===== src/rtl/alu_pkg.sv =====
// rtl/alu_pkg.sv - shared ALU op codes, default widths and response-register state type
//
// Purpose : common definitions for alu_core and alu_arbiter.
// Contents: ALU_DATA_W / ALU_OP_W default widths, the six op-code constants,
//           and the EMPTY/FULL state enum of the response register.
package alu_pkg;

   localparam int ALU_DATA_W = 64;
   localparam int ALU_OP_W   = 4;

   localparam logic [ALU_OP_W-1:0] OP_AND  = 4'b0000;
   localparam logic [ALU_OP_W-1:0] OP_OR   = 4'b0001;
   localparam logic [ALU_OP_W-1:0] OP_ADD  = 4'b0010;
   localparam logic [ALU_OP_W-1:0] OP_SUB  = 4'b0110;
   localparam logic [ALU_OP_W-1:0] OP_PASSB = 4'b0111;
   localparam logic [ALU_OP_W-1:0] OP_NOR  = 4'b1100;

   typedef enum logic {
      ST_EMPTY = 1'b0,
      ST_FULL  = 1'b1
   } rsp_state_e;

endpackage


===== src/rtl/alu_core.sv =====
// rtl/alu_core.sv - combinational ALU datapath
//
// Purpose : computes result and zero flag from operands and control code.
// Ports   : a_i, b_i   - DATA_W operands
//           op_i       - OP_W control code (AND, OR, ADD, SUB, PASS-B, NOR)
//           result_o   - DATA_W result, modulo 2^DATA_W for ADD/SUB
//           zero_o     - 1 when result_o == 0
//           Unknown op codes give result 0 (so zero_o = 1).
module alu_core
   import alu_pkg::*;
#(
   parameter int DATA_W = ALU_DATA_W,
   parameter int OP_W   = ALU_OP_W
) (
   input  logic [DATA_W-1:0] a_i,
   input  logic [DATA_W-1:0] b_i,
   input  logic [OP_W-1:0]   op_i,
   output logic [DATA_W-1:0] result_o,
   output logic              zero_o
);

   always_comb begin
      result_o = '0;
      case (op_i)
         OP_W'(OP_AND):   result_o = a_i & b_i;
         OP_W'(OP_OR):    result_o = a_i | b_i;
         OP_W'(OP_ADD):   result_o = a_i + b_i;
         OP_W'(OP_SUB):   result_o = a_i - b_i;
         OP_W'(OP_PASSB): result_o = b_i;
         OP_W'(OP_NOR):   result_o = ~(a_i | b_i);
         default:         result_o = '0;
      endcase
   end

   assign zero_o = (result_o == '0);

endmodule


===== src/rtl/alu_arbiter.sv =====
// rtl/alu_arbiter.sv - two-requester arbiter in front of a shared ALU with a registered response
//
// Purpose : grants one of two requesters per cycle, runs its operation through
//           alu_core and holds the result in a one-entry response register.
// Config  : ALU_ARBITER_ROUND_ROBIN_EN - defined: round-robin on ties using a
//           1-bit priority register; undefined: fixed priority, requester 0 wins.
// Ports   : clk, rst_n (async, active-low)
//           reqN_valid/reqN_ready, reqN_a/reqN_b/reqN_op (N = 0,1) - request side
//           rsp_valid/rsp_ready, rsp_id, rsp_result, rsp_zero      - response side
module alu_arbiter
   import alu_pkg::*;
#(
   parameter int DATA_W = ALU_DATA_W,
   parameter int OP_W   = ALU_OP_W
) (
   input  logic              clk,
   input  logic              rst_n,

   input  logic              req0_valid,
   output logic              req0_ready,
   input  logic [DATA_W-1:0] req0_a,
   input  logic [DATA_W-1:0] req0_b,
   input  logic [OP_W-1:0]   req0_op,

   input  logic              req1_valid,
   output logic              req1_ready,
   input  logic [DATA_W-1:0] req1_a,
   input  logic [DATA_W-1:0] req1_b,
   input  logic [OP_W-1:0]   req1_op,

   output logic              rsp_valid,
   input  logic              rsp_ready,
   output logic              rsp_id,
   output logic [DATA_W-1:0] rsp_result,
   output logic              rsp_zero
);

   rsp_state_e        state_q, state_d;
   logic              rsp_id_q, rsp_id_d;
   logic [DATA_W-1:0] rsp_result_q, rsp_result_d;
   logic              rsp_zero_q, rsp_zero_d;

   logic              accept_ok;
   logic              prefer1;
   logic              gnt0, gnt1, accept;
   logic [DATA_W-1:0] alu_a, alu_b, alu_result;
   logic [OP_W-1:0]   alu_op;
   logic              alu_zero;

`ifdef ALU_ARBITER_ROUND_ROBIN_EN
   // Index of the requester that wins the next tie; 0 after reset.
   logic prio_q, prio_d;

   assign prefer1 = prio_q;

   always_comb begin
      prio_d = prio_q;
      // Winner of this transfer yields the next tie to the other requester.
      if (accept) begin
         prio_d = gnt0;
      end
   end

   always_ff @(posedge clk or negedge rst_n) begin
      if (!rst_n) begin
         prio_q <= 1'b0;
      end else begin
         prio_q <= prio_d;
      end
   end
`else
   assign prefer1 = 1'b0;
`endif

   // rst_n gates accept so no ready is shown while reset is held.
   assign accept_ok = rst_n & ((state_q == ST_EMPTY) | rsp_ready);
   assign gnt0      = accept_ok & req0_valid & (~req1_valid | ~prefer1);
   assign gnt1      = accept_ok & req1_valid & (~req0_valid |  prefer1);
   assign accept    = gnt0 | gnt1;

   assign req0_ready = gnt0;
   assign req1_ready = gnt1;

   assign alu_a  = gnt1 ? req1_a  : req0_a;
   assign alu_b  = gnt1 ? req1_b  : req0_b;
   assign alu_op = gnt1 ? req1_op : req0_op;

   alu_core #(
      .DATA_W (DATA_W),
      .OP_W   (OP_W)
   ) u_alu_core (
      .a_i      (alu_a),
      .b_i      (alu_b),
      .op_i     (alu_op),
      .result_o (alu_result),
      .zero_o   (alu_zero)
   );

   always_comb begin
      state_d      = state_q;
      rsp_id_d     = rsp_id_q;
      rsp_result_d = rsp_result_q;
      rsp_zero_d   = rsp_zero_q;

      if (accept) begin
         rsp_id_d     = gnt1;
         rsp_result_d = alu_result;
         rsp_zero_d   = alu_zero;
      end

      case (state_q)
         ST_EMPTY: begin
            if (accept) begin
               state_d = ST_FULL;
            end
         end
         ST_FULL: begin
            if (rsp_ready && !accept) begin
               state_d = ST_EMPTY;
            end
         end
         default: state_d = ST_EMPTY;
      endcase
   end

   always_ff @(posedge clk or negedge rst_n) begin
      if (!rst_n) begin
         state_q      <= ST_EMPTY;
         rsp_id_q     <= 1'b0;
         rsp_result_q <= '0;
         rsp_zero_q   <= 1'b0;
      end else begin
         state_q      <= state_d;
         rsp_id_q     <= rsp_id_d;
         rsp_result_q <= rsp_result_d;
         rsp_zero_q   <= rsp_zero_d;
      end
   end

   assign rsp_valid  = (state_q == ST_FULL);
   assign rsp_id     = rsp_id_q;
   assign rsp_result = rsp_result_q;
   assign rsp_zero   = rsp_zero_q;

endmodule

===== config.mk =====
export PLATFORM = asap7
export DESIGN_NAME = alu_arbiter
export DESIGN_NICKNAME = d
export VERILOG_FILES = /design/src/rtl/alu_pkg.sv /design/src/rtl/alu_core.sv /design/src/rtl/alu_arbiter.sv
export SDC_FILE = /design/constraint.sdc
export NUM_CORES = 1
export LEC_CHECK = 0
export ABC_AREA = 1
export BUFFER_PORTS_ARGS = -buffer_cell BUFx2_ASAP7_75t_R
export CAP_MARGIN = 5
export CORE_UTILIZATION = 55
export CORNER = BC
export DETAILED_ROUTE_END_ITERATION = 12
export PLACE_DENSITY = 0.83
export SYNTH_ARGS = -nofsm -noshare
export SYNTH_HDL_FRONTEND = slang
export SYNTH_SLANG_ARGS = --single-unit

===== constraint.sdc =====
# times in ps, capacitances in fF
create_clock -name clk -period 480 [get_ports clk]
set_input_delay 48 -clock clk [delete_from_list [all_inputs] [get_ports clk]]
set_output_delay 48 -clock clk [all_outputs]
set_load 3 [all_outputs]

==> results of run 1 <==
cells in the mapped netlist, types with 18 or more instances:
cell | number | area [µm²]
NAND2x1_ASAP7_75t_R | 584 | 51.09
DFFASRHQNx1_ASAP7_75t_R | 67 | 25.40
NOR2x2_ASAP7_75t_R | 23 | 3.353
NOR3x1_ASAP7_75t_R | 33 | 5.293
AND2x2_ASAP7_75t_R | 60 | 5.249
BUFx3_ASAP7_75t_R | 18 | 1.575
AND3x1_ASAP7_75t_R | 67 | 5.861
NAND3x1_ASAP7_75t_R | 69 | 11.07
OA21x2_ASAP7_75t_R | 88 | 8.981
XOR2x2_ASAP7_75t_R | 45 | 7.217
OAI21x1_ASAP7_75t_R | 522 | 60.89
AO221x1_ASAP7_75t_R | 46 | 6.707
BUFx2_ASAP7_75t_R | 66 | 4.811
INVx1_ASAP7_75t_R | 526 | 23.01
AOI21x1_ASAP7_75t_R | 334 | 38.96
NOR2x1_ASAP7_75t_R | 510 | 44.61
AO21x1_ASAP7_75t_R | 138 | 12.07
NAND2x2_ASAP7_75t_R | 30 | 4.374
how the worst max path moves through the flow:
stage / to / slack, ps / depth (start not counted)
2_1_floorplan: rsp_zero$_DFFE_PN0P_ / -14 / 28
3_3_place_gp: rsp_zero$_DFFE_PN0P_ / -31 / 28
3_5_place_dp: rsp_zero$_DFFE_PN0P_ / -46 / 28
4_1_cts: rsp_zero$_DFFE_PN0P_ / -18 / 31
5_1_grt: rsp_zero$_DFFE_PN0P_ / -59 / 33
6_report: rsp_zero$_DFFE_PN0P_ / -55 / 28
cells in the final DEF, fill, tap and decap left out, types with 11 or more instances in the layout:
cell type | synthesis | routed
AO221x1_ASAP7_75t_R | 46 | 46
AND2x2_ASAP7_75t_R | 60 | 59
AOI21x1_ASAP7_75t_R | 334 | 334
AO21x1_ASAP7_75t_R | 138 | 137
OA21x2_ASAP7_75t_R | 88 | 88
NOR3x1_ASAP7_75t_R | 33 | 33
OR2x2_ASAP7_75t_R | 11 | 11
OAI21x1_ASAP7_75t_R | 522 | 522
AOI211x1_ASAP7_75t_R | 13 | 13
NOR2x2_ASAP7_75t_R | 23 | 41
BUFx8_ASAP7_75t_R | 0 | 11
NAND2x1_ASAP7_75t_R | 584 | 555
AND3x1_ASAP7_75t_R | 67 | 67
NAND2x2_ASAP7_75t_R | 30 | 59
TIEHIx1_ASAP7_75t_R | 1 | 67
INVx2_ASAP7_75t_R | 14 | 25
NAND3x1_ASAP7_75t_R | 69 | 69
DFFASRHQNx1_ASAP7_75t_R | 67 | 67
BUFx6f_ASAP7_75t_R | 14 | 75
INVx1_ASAP7_75t_R | 526 | 514
NOR2x1_ASAP7_75t_R | 510 | 492
OA211x2_ASAP7_75t_R | 12 | 12
XOR2x2_ASAP7_75t_R | 45 | 45
BUFx3_ASAP7_75t_R | 18 | 814
BUFx2_ASAP7_75t_R | 66 | 337
layer usage:
layer	vias up	wire length, µm
M6	13	56
M2	18380	3229
M4	908	2520
M7	-	21
M3	4235	5898
M1	13100	-
M5	72	870
stage by stage:
step / util / TNS, ps
after detailed placement: 0.7231 / -765.9
after floorplan: - / -14.45
after CTS: 0.7344 / -146.7
after global routing: 0.7439 / -1253
after global placement: 0.7231 / -401.8
final: 0.7439 / -1078
timing repair:
action | 4_1_cts | 5_1_grt
setup buffers | 25 | 42
endpoints found under the setup margin | 29 | 38
gates cloned | 1 | 2
gates resized for setup | 36 | 36
pin swaps | 35 | 49
cell families (layout without fill, tap and decap cells):
kind of cell               count (synthesis)  count (layout)  synth area share
and+or+nand+nor                         1391            1391            0.3986
DFF                                       67              67           0.07650
other                                      1              67         0.0001318
xor gates and xnor gates                  46              46           0.02222
buffers and inverters                    654            1791            0.1035
AOI/OAI and AO/OA                       1159            1159            0.3977
adders and majority gates                  3               3          0.001405
critical path: cells and delay by family (launching register included):
kind	cells	cell delay (ps)
and+or+nand+nor	17	261
AOI/OAI and AO/OA	6	79
buffers and inverters	4	65
DFF	1	52
xor gates and xnor gates	1	35
state kept, by name (all words and copies together) (netlist names):
signal / cells
rsp_id: 1
rsp_zero: 1
rsp_valid: 1
rsp_result: 64
layout make-up:
| type | instances | area, µm² | area share |
|---|---|---|---|
| clock buffers | 11 | 1.925 | 0.004343 |
| well taps | 180 | 5.249 | 0.01184 |
| multi-input cells | 2599 | 275.0 | 0.6205 |
| repair buffers | 1234 | 108.2 | 0.2441 |
| inverters | 541 | 24.09 | 0.05435 |
| clock inverters | 5 | 0.4374 | 0.0009869 |
| tie cells | 67 | 2.931 | 0.006612 |
| flip-flops and latches | 67 | 25.40 | 0.05731 |
power by group:
| part | internal (µW) | leakage, µW | switching [µW] |
|---|---|---|---|
| Sequential | 207 | 0.00715 | 11.7 |
| Combinational | 760 | 0.279 | 1070 |
| Clock | 110 | 0.00200 | 99.4 |
| Total | 1080 | 0.288 | 1180 |
==> impl_results.html, run 1 <==
<table>
<tr><th>Metric</th><th>Value</th></tr>
<tr><th colspan="2">Setup path</th></tr>
<tr><td>Most frequent cell on the critical path</td><td>NOR2x1_ASAP7_75t_R</td></tr>
<tr><td>Launching element type of the critical path</td><td>flip-flop</td></tr>
<tr><td>Cell with the largest stage delay on the worst path</td><td>DFFASRHQNx1_ASAP7_75t_R</td></tr>
<tr><td>Worst setup path class</td><td>flip-flop to flip-flop</td></tr>
<tr><td>Top fanout value on the critical path</td><td>14</td></tr>
<tr><td>Launching point of the worst reg2reg path</td><td>rsp_valid$_DFF_PN0_</td></tr>
<tr><td>Endpoint required time on the critical path</td><td>512 ps</td></tr>
<tr><td>Cell depth of the worst flop-to-flop path</td><td>28</td></tr>
<tr><td>Worst reg2reg setup slack</td><td>-55 ps</td></tr>
<tr><td>Critical register-to-register path endpoint</td><td>rsp_zero$_DFFE_PN0P_</td></tr>
<tr><td>Endpoint class of the critical path</td><td>flip-flop</td></tr>
<tr><td>Data arrival time at the worst-slack endpoint</td><td>567 ps</td></tr>
<tr><td>CP Launch Point</td><td>rsp_valid$_DFF_PN0_</td></tr>
<tr><td>Slowest cell delay on critical path</td><td>52 ps</td></tr>
<tr><th colspan="2">Placed design</th></tr>
<tr><td>Setup slack after placement</td><td>-46.08 ps</td></tr>
<tr><td>Port-buffer cells</td><td>337</td></tr>
<tr><td>Placement-stage cell area</td><td>approximately 430 µm²</td></tr>
<tr><td>Cells after DPL</td><td>4618</td></tr>
<tr><td>Estimated wirelength of the detail-placed design</td><td>9847 µm</td></tr>
<tr><td>Routability congestion estimate</td><td>0.6731</td></tr>
<tr><th colspan="2">Clocking</th></tr>
<tr><td>Number of CTS-inserted buffers</td><td>9</td></tr>
<tr><td>Number of buffers on the longest clock path</td><td>2</td></tr>
<tr><td>Master cell of the clock root buffer</td><td>BUFx8_ASAP7_75t_R</td></tr>
<tr><td>Count of hold buffers inserted by post-cts repair</td><td>0</td></tr>
<tr><td>CTS H-tree lvls</td><td>3</td></tr>
<tr><td>Clock transition at path regs</td><td>17 ps</td></tr>
<tr><td>Number of sinks handled by clock tree synthesis</td><td>67</td></tr>
<tr><td>CTS tree</td><td>done</td></tr>
<tr><td>Clock insertion delay at the later pin of the skew report</td><td>around 48 ps</td></tr>
<tr><th colspan="2">Drt</th></tr>
<tr><td>Vias</td><td>between 30k and 40k</td></tr>
<tr><td>Final routed wirelength across all metal layers</td><td>~13000 µm</td></tr>
<tr><td>Number of antenna-violating nets in the routed design</td><td>0</td></tr>
<tr><td>Pre-Repair DR Iteration Count</td><td>5</td></tr>
<tr><td>Post-route DRC</td><td>0</td></tr>
<tr><td>1st-iter DRT viols</td><td>793</td></tr>
<tr><td>Avg WL per Cell</td><td>approximately 2.7 µm</td></tr>
<tr><td>Vias per cell</td><td>just under 8</td></tr>
<tr><th colspan="2">Synthesis</th></tr>
<tr><td>Synthesized area</td><td>332.0 µm²</td></tr>
<tr><td>Syn_area_per_cell</td><td>0.09997 µm²</td></tr>
<tr><td>Cell count after synthesis</td><td>3321</td></tr>
<tr><td>Async SR Flop Fraction</td><td>1.000</td></tr>
<tr><td>Netlist cell types</td><td>37</td></tr>
<tr><td>Prevailing post-synth register cell</td><td>DFFASRHQNx1_ASAP7_75t_R</td></tr>
<tr><td>Syn. warnings</td><td>1</td></tr>
<tr><td>Sequential share of the synthesized area</td><td>0.07650</td></tr>
<tr><td>Synthesized flop and latch total</td><td>67</td></tr>
<tr><th colspan="2">Die</th></tr>
<tr><td>Core Area</td><td>595.7 µm²</td></tr>
<tr><td>Die height</td><td>26.57 µm</td></tr>
<tr><td>Total Die Area</td><td>~710 µm²</td></tr>
<tr><td>FP Rows</td><td>90</td></tr>
<tr><td>Top-level port count</td><td>approximately 340</td></tr>
<tr><td>Initial Util</td><td>0.5573</td></tr>
<tr><td>Die width</td><td>26.57 µm</td></tr>
<tr><th colspan="2">Global route</th></tr>
<tr><td>First-pass GRT wire length</td><td>17220 µm</td></tr>
<tr><td>M4 usage</td><td>0.08627</td></tr>
<tr><td>Maximum number of pins on one net before global-route repair</td><td>65</td></tr>
<tr><td>GRT Resource Usage Total</td><td>0.1941</td></tr>
<tr><td>Global-route track usage on M3</td><td>0.3914</td></tr>
<tr><td>M2 Usage GRT</td><td>0.4110</td></tr>
<tr><td>Via count of the first global-routing pass</td><td>about 32k</td></tr>
<tr><td>Most Used Layer, Global Route</td><td>M2</td></tr>
<tr><td>GRT overflow</td><td>0</td></tr>
<tr><th colspan="2">STA</th></tr>
<tr><td>Minimum clock period</td><td>534.7 ps</td></tr>
<tr><td>Number of failing setup endpoints in the final timing report</td><td>39</td></tr>
<tr><td>Slew @ Worst Pin</td><td>192.7 ps</td></tr>
<tr><td>Unrepaired setup endpoints after global routing</td><td>true</td></tr>
<tr><td>Clock skew after layout</td><td>4.104 ps</td></tr>
<tr><td>Final Worst Setup Slack</td><td>-54.73 ps</td></tr>
<tr><td>Share of the clock period used by the worst path after layout</td><td>1.114</td></tr>
<tr><td>Count of final max-slew check failures</td><td>0</td></tr>
<tr><td>Max-slew headroom</td><td>0.3977</td></tr>
<tr><td>Hold Slack</td><td>11.34 ps</td></tr>
<tr><td>Maximum frequency from static timing analysis</td><td>1870 MHz</td></tr>
<tr><td>Hold Violations, Final</td><td>0</td></tr>
<tr><th colspan="2">Pwr</th></tr>
<tr><td>Total power</td><td>2259 µW</td></tr>
<tr><td>Total leakage power</td><td>between 0.2 and 0.3 µW</td></tr>
<tr><td>Total power density per cell area</td><td>5097 nW/µm²</td></tr>
<tr><td>Maximum ir drop on the vdd rail</td><td>0.002193 V</td></tr>
<tr><th colspan="2">Hold path</th></tr>
<tr><td>Class of the worst hold path</td><td>input port to async pin</td></tr>
<tr><th colspan="2">Final layout</th></tr>
<tr><td>Final standard cell area without fillers</td><td>443.2 µm²</td></tr>
<tr><td>Layout cell share with drive strength beyond 1</td><td>0.3534</td></tr>
<tr><td>Area growth from synthesis to layout</td><td>33.50%</td></tr>
<tr><td>Final antenna diode count</td><td>0</td></tr>
<tr><td>Fillcell total</td><td>about 2.3k</td></tr>
<tr><td>Final net count</td><td>around 4.8k</td></tr>
<tr><td>Number of cells in the finished layout apart from fillers</td><td>4704</td></tr>
<tr><th colspan="2">Run status</th></tr>
<tr><td>Outcome</td><td>complete, but fails checks</td></tr>
<tr><td>Violations in the final reports</td><td>setup timing</td></tr>
<tr><th colspan="2">Flow run</th></tr>
<tr><td>Reported max-cap violation count</td><td>0</td></tr>
</table>
No activity file was read; power rests on OpenSTA's default activity.
==> run 2: changes to the inputs <==
--- a/config.mk
+++ b/config.mk
@@ -11,6 +11,7 @@
 export CORE_UTILIZATION = 55
 export CORNER = BC
 export DETAILED_ROUTE_END_ITERATION = 12
+export HOLD_SLACK_MARGIN = 15.0
 export PLACE_DENSITY = 0.83
 export SYNTH_ARGS = -nofsm -noshare
 export SYNTH_HDL_FRONTEND = slang
==> run 2 against run 1 <==
Compared with the run above:
- highest routed layer unchanged
- largest power group unchanged
- first-iteration DRC count rose by 1.5%
- global-route usage is essentially flat
- wire length barely moved
- largest cell class unchanged
- the run still ends with setup timing unresolved
- clock power is essentially flat
- hold slack better by 6.5 ps
- total power is essentially flat
- clock-buffer cell count did not move
- sequential cell count unchanged
- final cell count about the same
==> impl_results.html, run 2 (synthesis results as in run 1) <==
<table>
<tr><th>Metric</th><th>Value</th></tr>
<tr><th colspan="2">STA</th></tr>
<tr><td>Clock skew after layout</td><td>5.635 ps</td></tr>
<tr><td>Maximum frequency from static timing analysis</td><td>1885 MHz</td></tr>
<tr><td>Share of the clock period used by the worst path after layout</td><td>1.105</td></tr>
<tr><td>Count of final max-slew check failures</td><td>0</td></tr>
<tr><td>Minimum clock period</td><td>between 500 and 600 ps</td></tr>
<tr><td>Max-slew headroom</td><td>0.4363</td></tr>
<tr><td>Slew @ Worst Pin</td><td>roughly 180 ps</td></tr>
<tr><td>Unrepaired setup endpoints after global routing</td><td>true</td></tr>
<tr><td>Final Worst Setup Slack</td><td>-50.47 ps</td></tr>
<tr><td>Number of failing setup endpoints in the final timing report</td><td>34</td></tr>
<tr><td>Hold Violations, Final</td><td>0</td></tr>
<tr><th colspan="2">Final layout</th></tr>
<tr><td>Fillcell total</td><td>2213</td></tr>
<tr><td>Number of cells in the finished layout apart from fillers</td><td>4705</td></tr>
<tr><td>Commonest non-fill, non-tap cells in the layout</td><td>813 x BUFx3_ASAP7_75t_R, 555 x NAND2x1_ASAP7_75t_R, 522 x OAI21x1_ASAP7_75t_R, 514 x INVx1_ASAP7_75t_R, 492 x NOR2x1_ASAP7_75t_R</td></tr>
<tr><td>Final net count</td><td>roughly 4.8k</td></tr>
<tr><td>Layout cell share with drive strength beyond 1</td><td>0.3536</td></tr>
<tr><td>Final antenna diode count</td><td>0</td></tr>
<tr><td>Max reg flops</td><td>64</td></tr>
<tr><td>Most common cell after layout, fill and taps aside</td><td>BUFx3_ASAP7_75t_R</td></tr>
<tr><td>Area growth from synthesis to layout</td><td>33.51%</td></tr>
<tr><td>Final standard cell area without fillers</td><td>about 440 µm²</td></tr>
<tr><th colspan="2">Hold path</th></tr>
<tr><td>Class of the worst hold path</td><td>input port to async pin</td></tr>
<tr><th colspan="2">Pwr</th></tr>
<tr><td>Maximum ir drop on the vdd rail</td><td>~0.0021 V</td></tr>
<tr><td>Internal power</td><td>between 1000 and 1500 µW</td></tr>
<tr><td>Total leakage power</td><td>0.2885 µW</td></tr>
<tr><td>Total power density per cell area</td><td>a little over 5000 nW/µm²</td></tr>
<tr><td>Clock power share</td><td>0.092</td></tr>
<tr><td>Sw Ratio</td><td>0.5232</td></tr>
<tr><td>Psw</td><td>approximately 1200 µW</td></tr>
<tr><td>Gate power share</td><td>0.811</td></tr>
<tr><td>Reg power frac</td><td>0.097</td></tr>
<tr><th colspan="2">Global route</th></tr>
<tr><td>Via count of the first global-routing pass</td><td>roughly 33k</td></tr>
<tr><td>Maximum number of pins on one net before global-route repair</td><td>65</td></tr>
<tr><td>GRT overflow</td><td>0</td></tr>
<tr><td>First-pass GRT wire length</td><td>17220 µm</td></tr>
<tr><td>GRT Resource Usage Total</td><td>0.1942</td></tr>
<tr><th colspan="2">Die</th></tr>
<tr><td>Core Area</td><td>595.7 µm²</td></tr>
<tr><td>Top-level port count</td><td>338</td></tr>
<tr><td>Die width</td><td>26.57 µm</td></tr>
<tr><td>Initial Util</td><td>0.5573</td></tr>
<tr><td>Die height</td><td>26.57 µm</td></tr>
<tr><td>Total Die Area</td><td>705.9 µm²</td></tr>
<tr><td>FP Rows</td><td>90</td></tr>
<tr><th colspan="2">Clocking</th></tr>
<tr><td>Clock transition at path regs</td><td>16 ps</td></tr>
<tr><td>CTS tree</td><td>done</td></tr>
<tr><td>Number of CTS-inserted buffers</td><td>9</td></tr>
<tr><td>CTS H-tree lvls</td><td>3</td></tr>
<tr><td>Number of buffers on the longest clock path</td><td>2</td></tr>
<tr><td>Master cell of the clock root buffer</td><td>BUFx8_ASAP7_75t_R</td></tr>
<tr><td>Clock insertion delay at the later pin of the skew report</td><td>49 ps</td></tr>
<tr><td>Number of sinks handled by clock tree synthesis</td><td>67</td></tr>
<tr><th colspan="2">Flow run</th></tr>
<tr><td>Reported max-cap violation count</td><td>0</td></tr>
<tr><th colspan="2">Placed design</th></tr>
<tr><td>Routability congestion estimate</td><td>0.6731</td></tr>
<tr><td>Cells after DPL</td><td>4618</td></tr>
<tr><td>Placement-stage cell area</td><td>approximately 430 µm²</td></tr>
<tr><td>Port-buffer cells</td><td>337</td></tr>
<tr><td>Setup slack after placement</td><td>-46.08 ps</td></tr>
<tr><td>Estimated wirelength of the detail-placed design</td><td>9847 µm</td></tr>
<tr><th colspan="2">Drt</th></tr>
<tr><td>Avg WL per Cell</td><td>2.679 µm</td></tr>
<tr><td>Vias per cell</td><td>7.772</td></tr>
<tr><td>Number of antenna-violating nets in the routed design</td><td>0</td></tr>
<tr><td>1st-iter DRT viols</td><td>805</td></tr>
<tr><td>Final routed wirelength across all metal layers</td><td>about 13000 µm</td></tr>
<tr><td>Vias</td><td>36.57k</td></tr>
<tr><td>Pre-Repair DR Iteration Count</td><td>6</td></tr>
<tr><td>Post-route DRC</td><td>0</td></tr>
<tr><th colspan="2">Setup path</th></tr>
<tr><td>Cell with the largest stage delay on the worst path</td><td>DFFASRHQNx1_ASAP7_75t_R</td></tr>
<tr><td>Slowest cell delay on critical path</td><td>52 ps</td></tr>
<tr><td>Endpoint required time on the critical path</td><td>between 500 and 600 ps</td></tr>
<tr><td>Endpoint class of the critical path</td><td>flip-flop</td></tr>
<tr><td>Cell depth of the worst flop-to-flop path</td><td>29</td></tr>
<tr><td>Worst setup path class</td><td>flip-flop to flip-flop</td></tr>
<tr><td>Most frequent cell on the critical path</td><td>NOR2x1_ASAP7_75t_R</td></tr>
<tr><td>Launching element type of the critical path</td><td>flip-flop</td></tr>
<tr><td>Data arrival time at the worst-slack endpoint</td><td>572 ps</td></tr>
<tr><td>Top fanout value on the critical path</td><td>14</td></tr>
<tr><th colspan="2">Run status</th></tr>
<tr><td>Outcome</td><td>complete, but fails checks</td></tr>
<tr><td>Violations in the final reports</td><td>setup timing</td></tr>
</table>
-- run 2: routing by layer --
| layer | up-vias | track usage | wire length (µm) | part of all wire |
|---|---|---|---|---|
| M3 | 4196 | 0.3917 | 5979 | 0.47 |
| M4 | 849 | 0.08627 | 2502 | 0.20 |
| M6 | 6 | 0 | 52 | 0.0041 |
| M2 | 18360 | 0.4110 | 3253 | 0.26 |
| M1 | 13100 | - | - | - |
| M7 | - | 0.0005556 | 4 | 0.00032 |
| M5 | 50 | 0.05710 | 814 | 0.065 |
-- run 2: what timing repair did --
item	CTS	global route
hold endpoints to repair	6	0
pin swaps	35	52
gates cloned	1	2
gates resized for setup	36	35
endpoints found under the setup margin	29	38
setup buffers	25	42
hold buffers	1	0
-- run 2: path summary, 6_finish.rpt --
| kind | startpoint | to | slack, ps |
|---|---|---|---|
| hold / removal | rst_n | rsp_valid$_DFF_PN0_ | 18 |
| min in group clk | rsp_ready | rsp_valid$_DFF_PN0_ | 24 |
| setup / recovery | rsp_valid$_DFF_PN0_ | rsp_zero$_DFFE_PN0P_ | -50 |
| max in group asynchronous | rst_n | rsp_result[8]$_DFFE_PN0P_ | 371 |
| setup reg to reg | rsp_valid$_DFF_PN0_ | rsp_zero$_DFFE_PN0P_ | -50 |
| hold reg to reg | rsp_result[1]$_DFFE_PN0P_ | rsp_result[1]$_DFFE_PN0P_ | 41 |
-- run 2: final cells by class --
class | instances | area [µm²] | area share
well taps | 180 | 5.249 | 0.01184
clock buffers | 11 | 1.925 | 0.004342
inverters | 541 | 24.09 | 0.05434
flip-flops and latches | 67 | 25.40 | 0.05730
multi-input cells | 2599 | 275.0 | 0.6204
repair buffers | 1235 | 108.2 | 0.2442
clock inverters | 5 | 0.4374 | 0.0009868
tie cells | 67 | 2.931 | 0.006612
-- run 2: power by group through the flow --
stage	combinational [µW]	sequential, µW	clock [µW]
2_1_floorplan	1160	222	0
4_1_cts	1760	219	209
3_3_place_gp	1700	222	0
5_1_grt	1880	220	216
3_5_place_dp	1730	223	0
6_report	1830	219	209
-- run 2: worst max-delay path: cells and delay by family (launching register included) --
kind                   cells  cell delay (ps)
and+or+nand+nor           17              266
AOI/OAI and AO/OA          8              121
buffers and inverters      4               64
DFF                        1               52
-- run 2: stage by stage --
stage / hold slack (ps) / utilization / power [µW] / TNS (ps)
6_report: 17.84 / 0.7440 / 2259 / -908.4
5_1_grt: 14.66 / 0.7440 / 2312 / -1147
2_1_floorplan: 31.10 / - / 1385 / -14.45
3_5_place_dp: 41.15 / 0.7231 / 1956 / -765.9
3_3_place_gp: 39.15 / 0.7231 / 1924 / -401.8
4_1_cts: 16.56 / 0.7345 / 2184 / -146.7
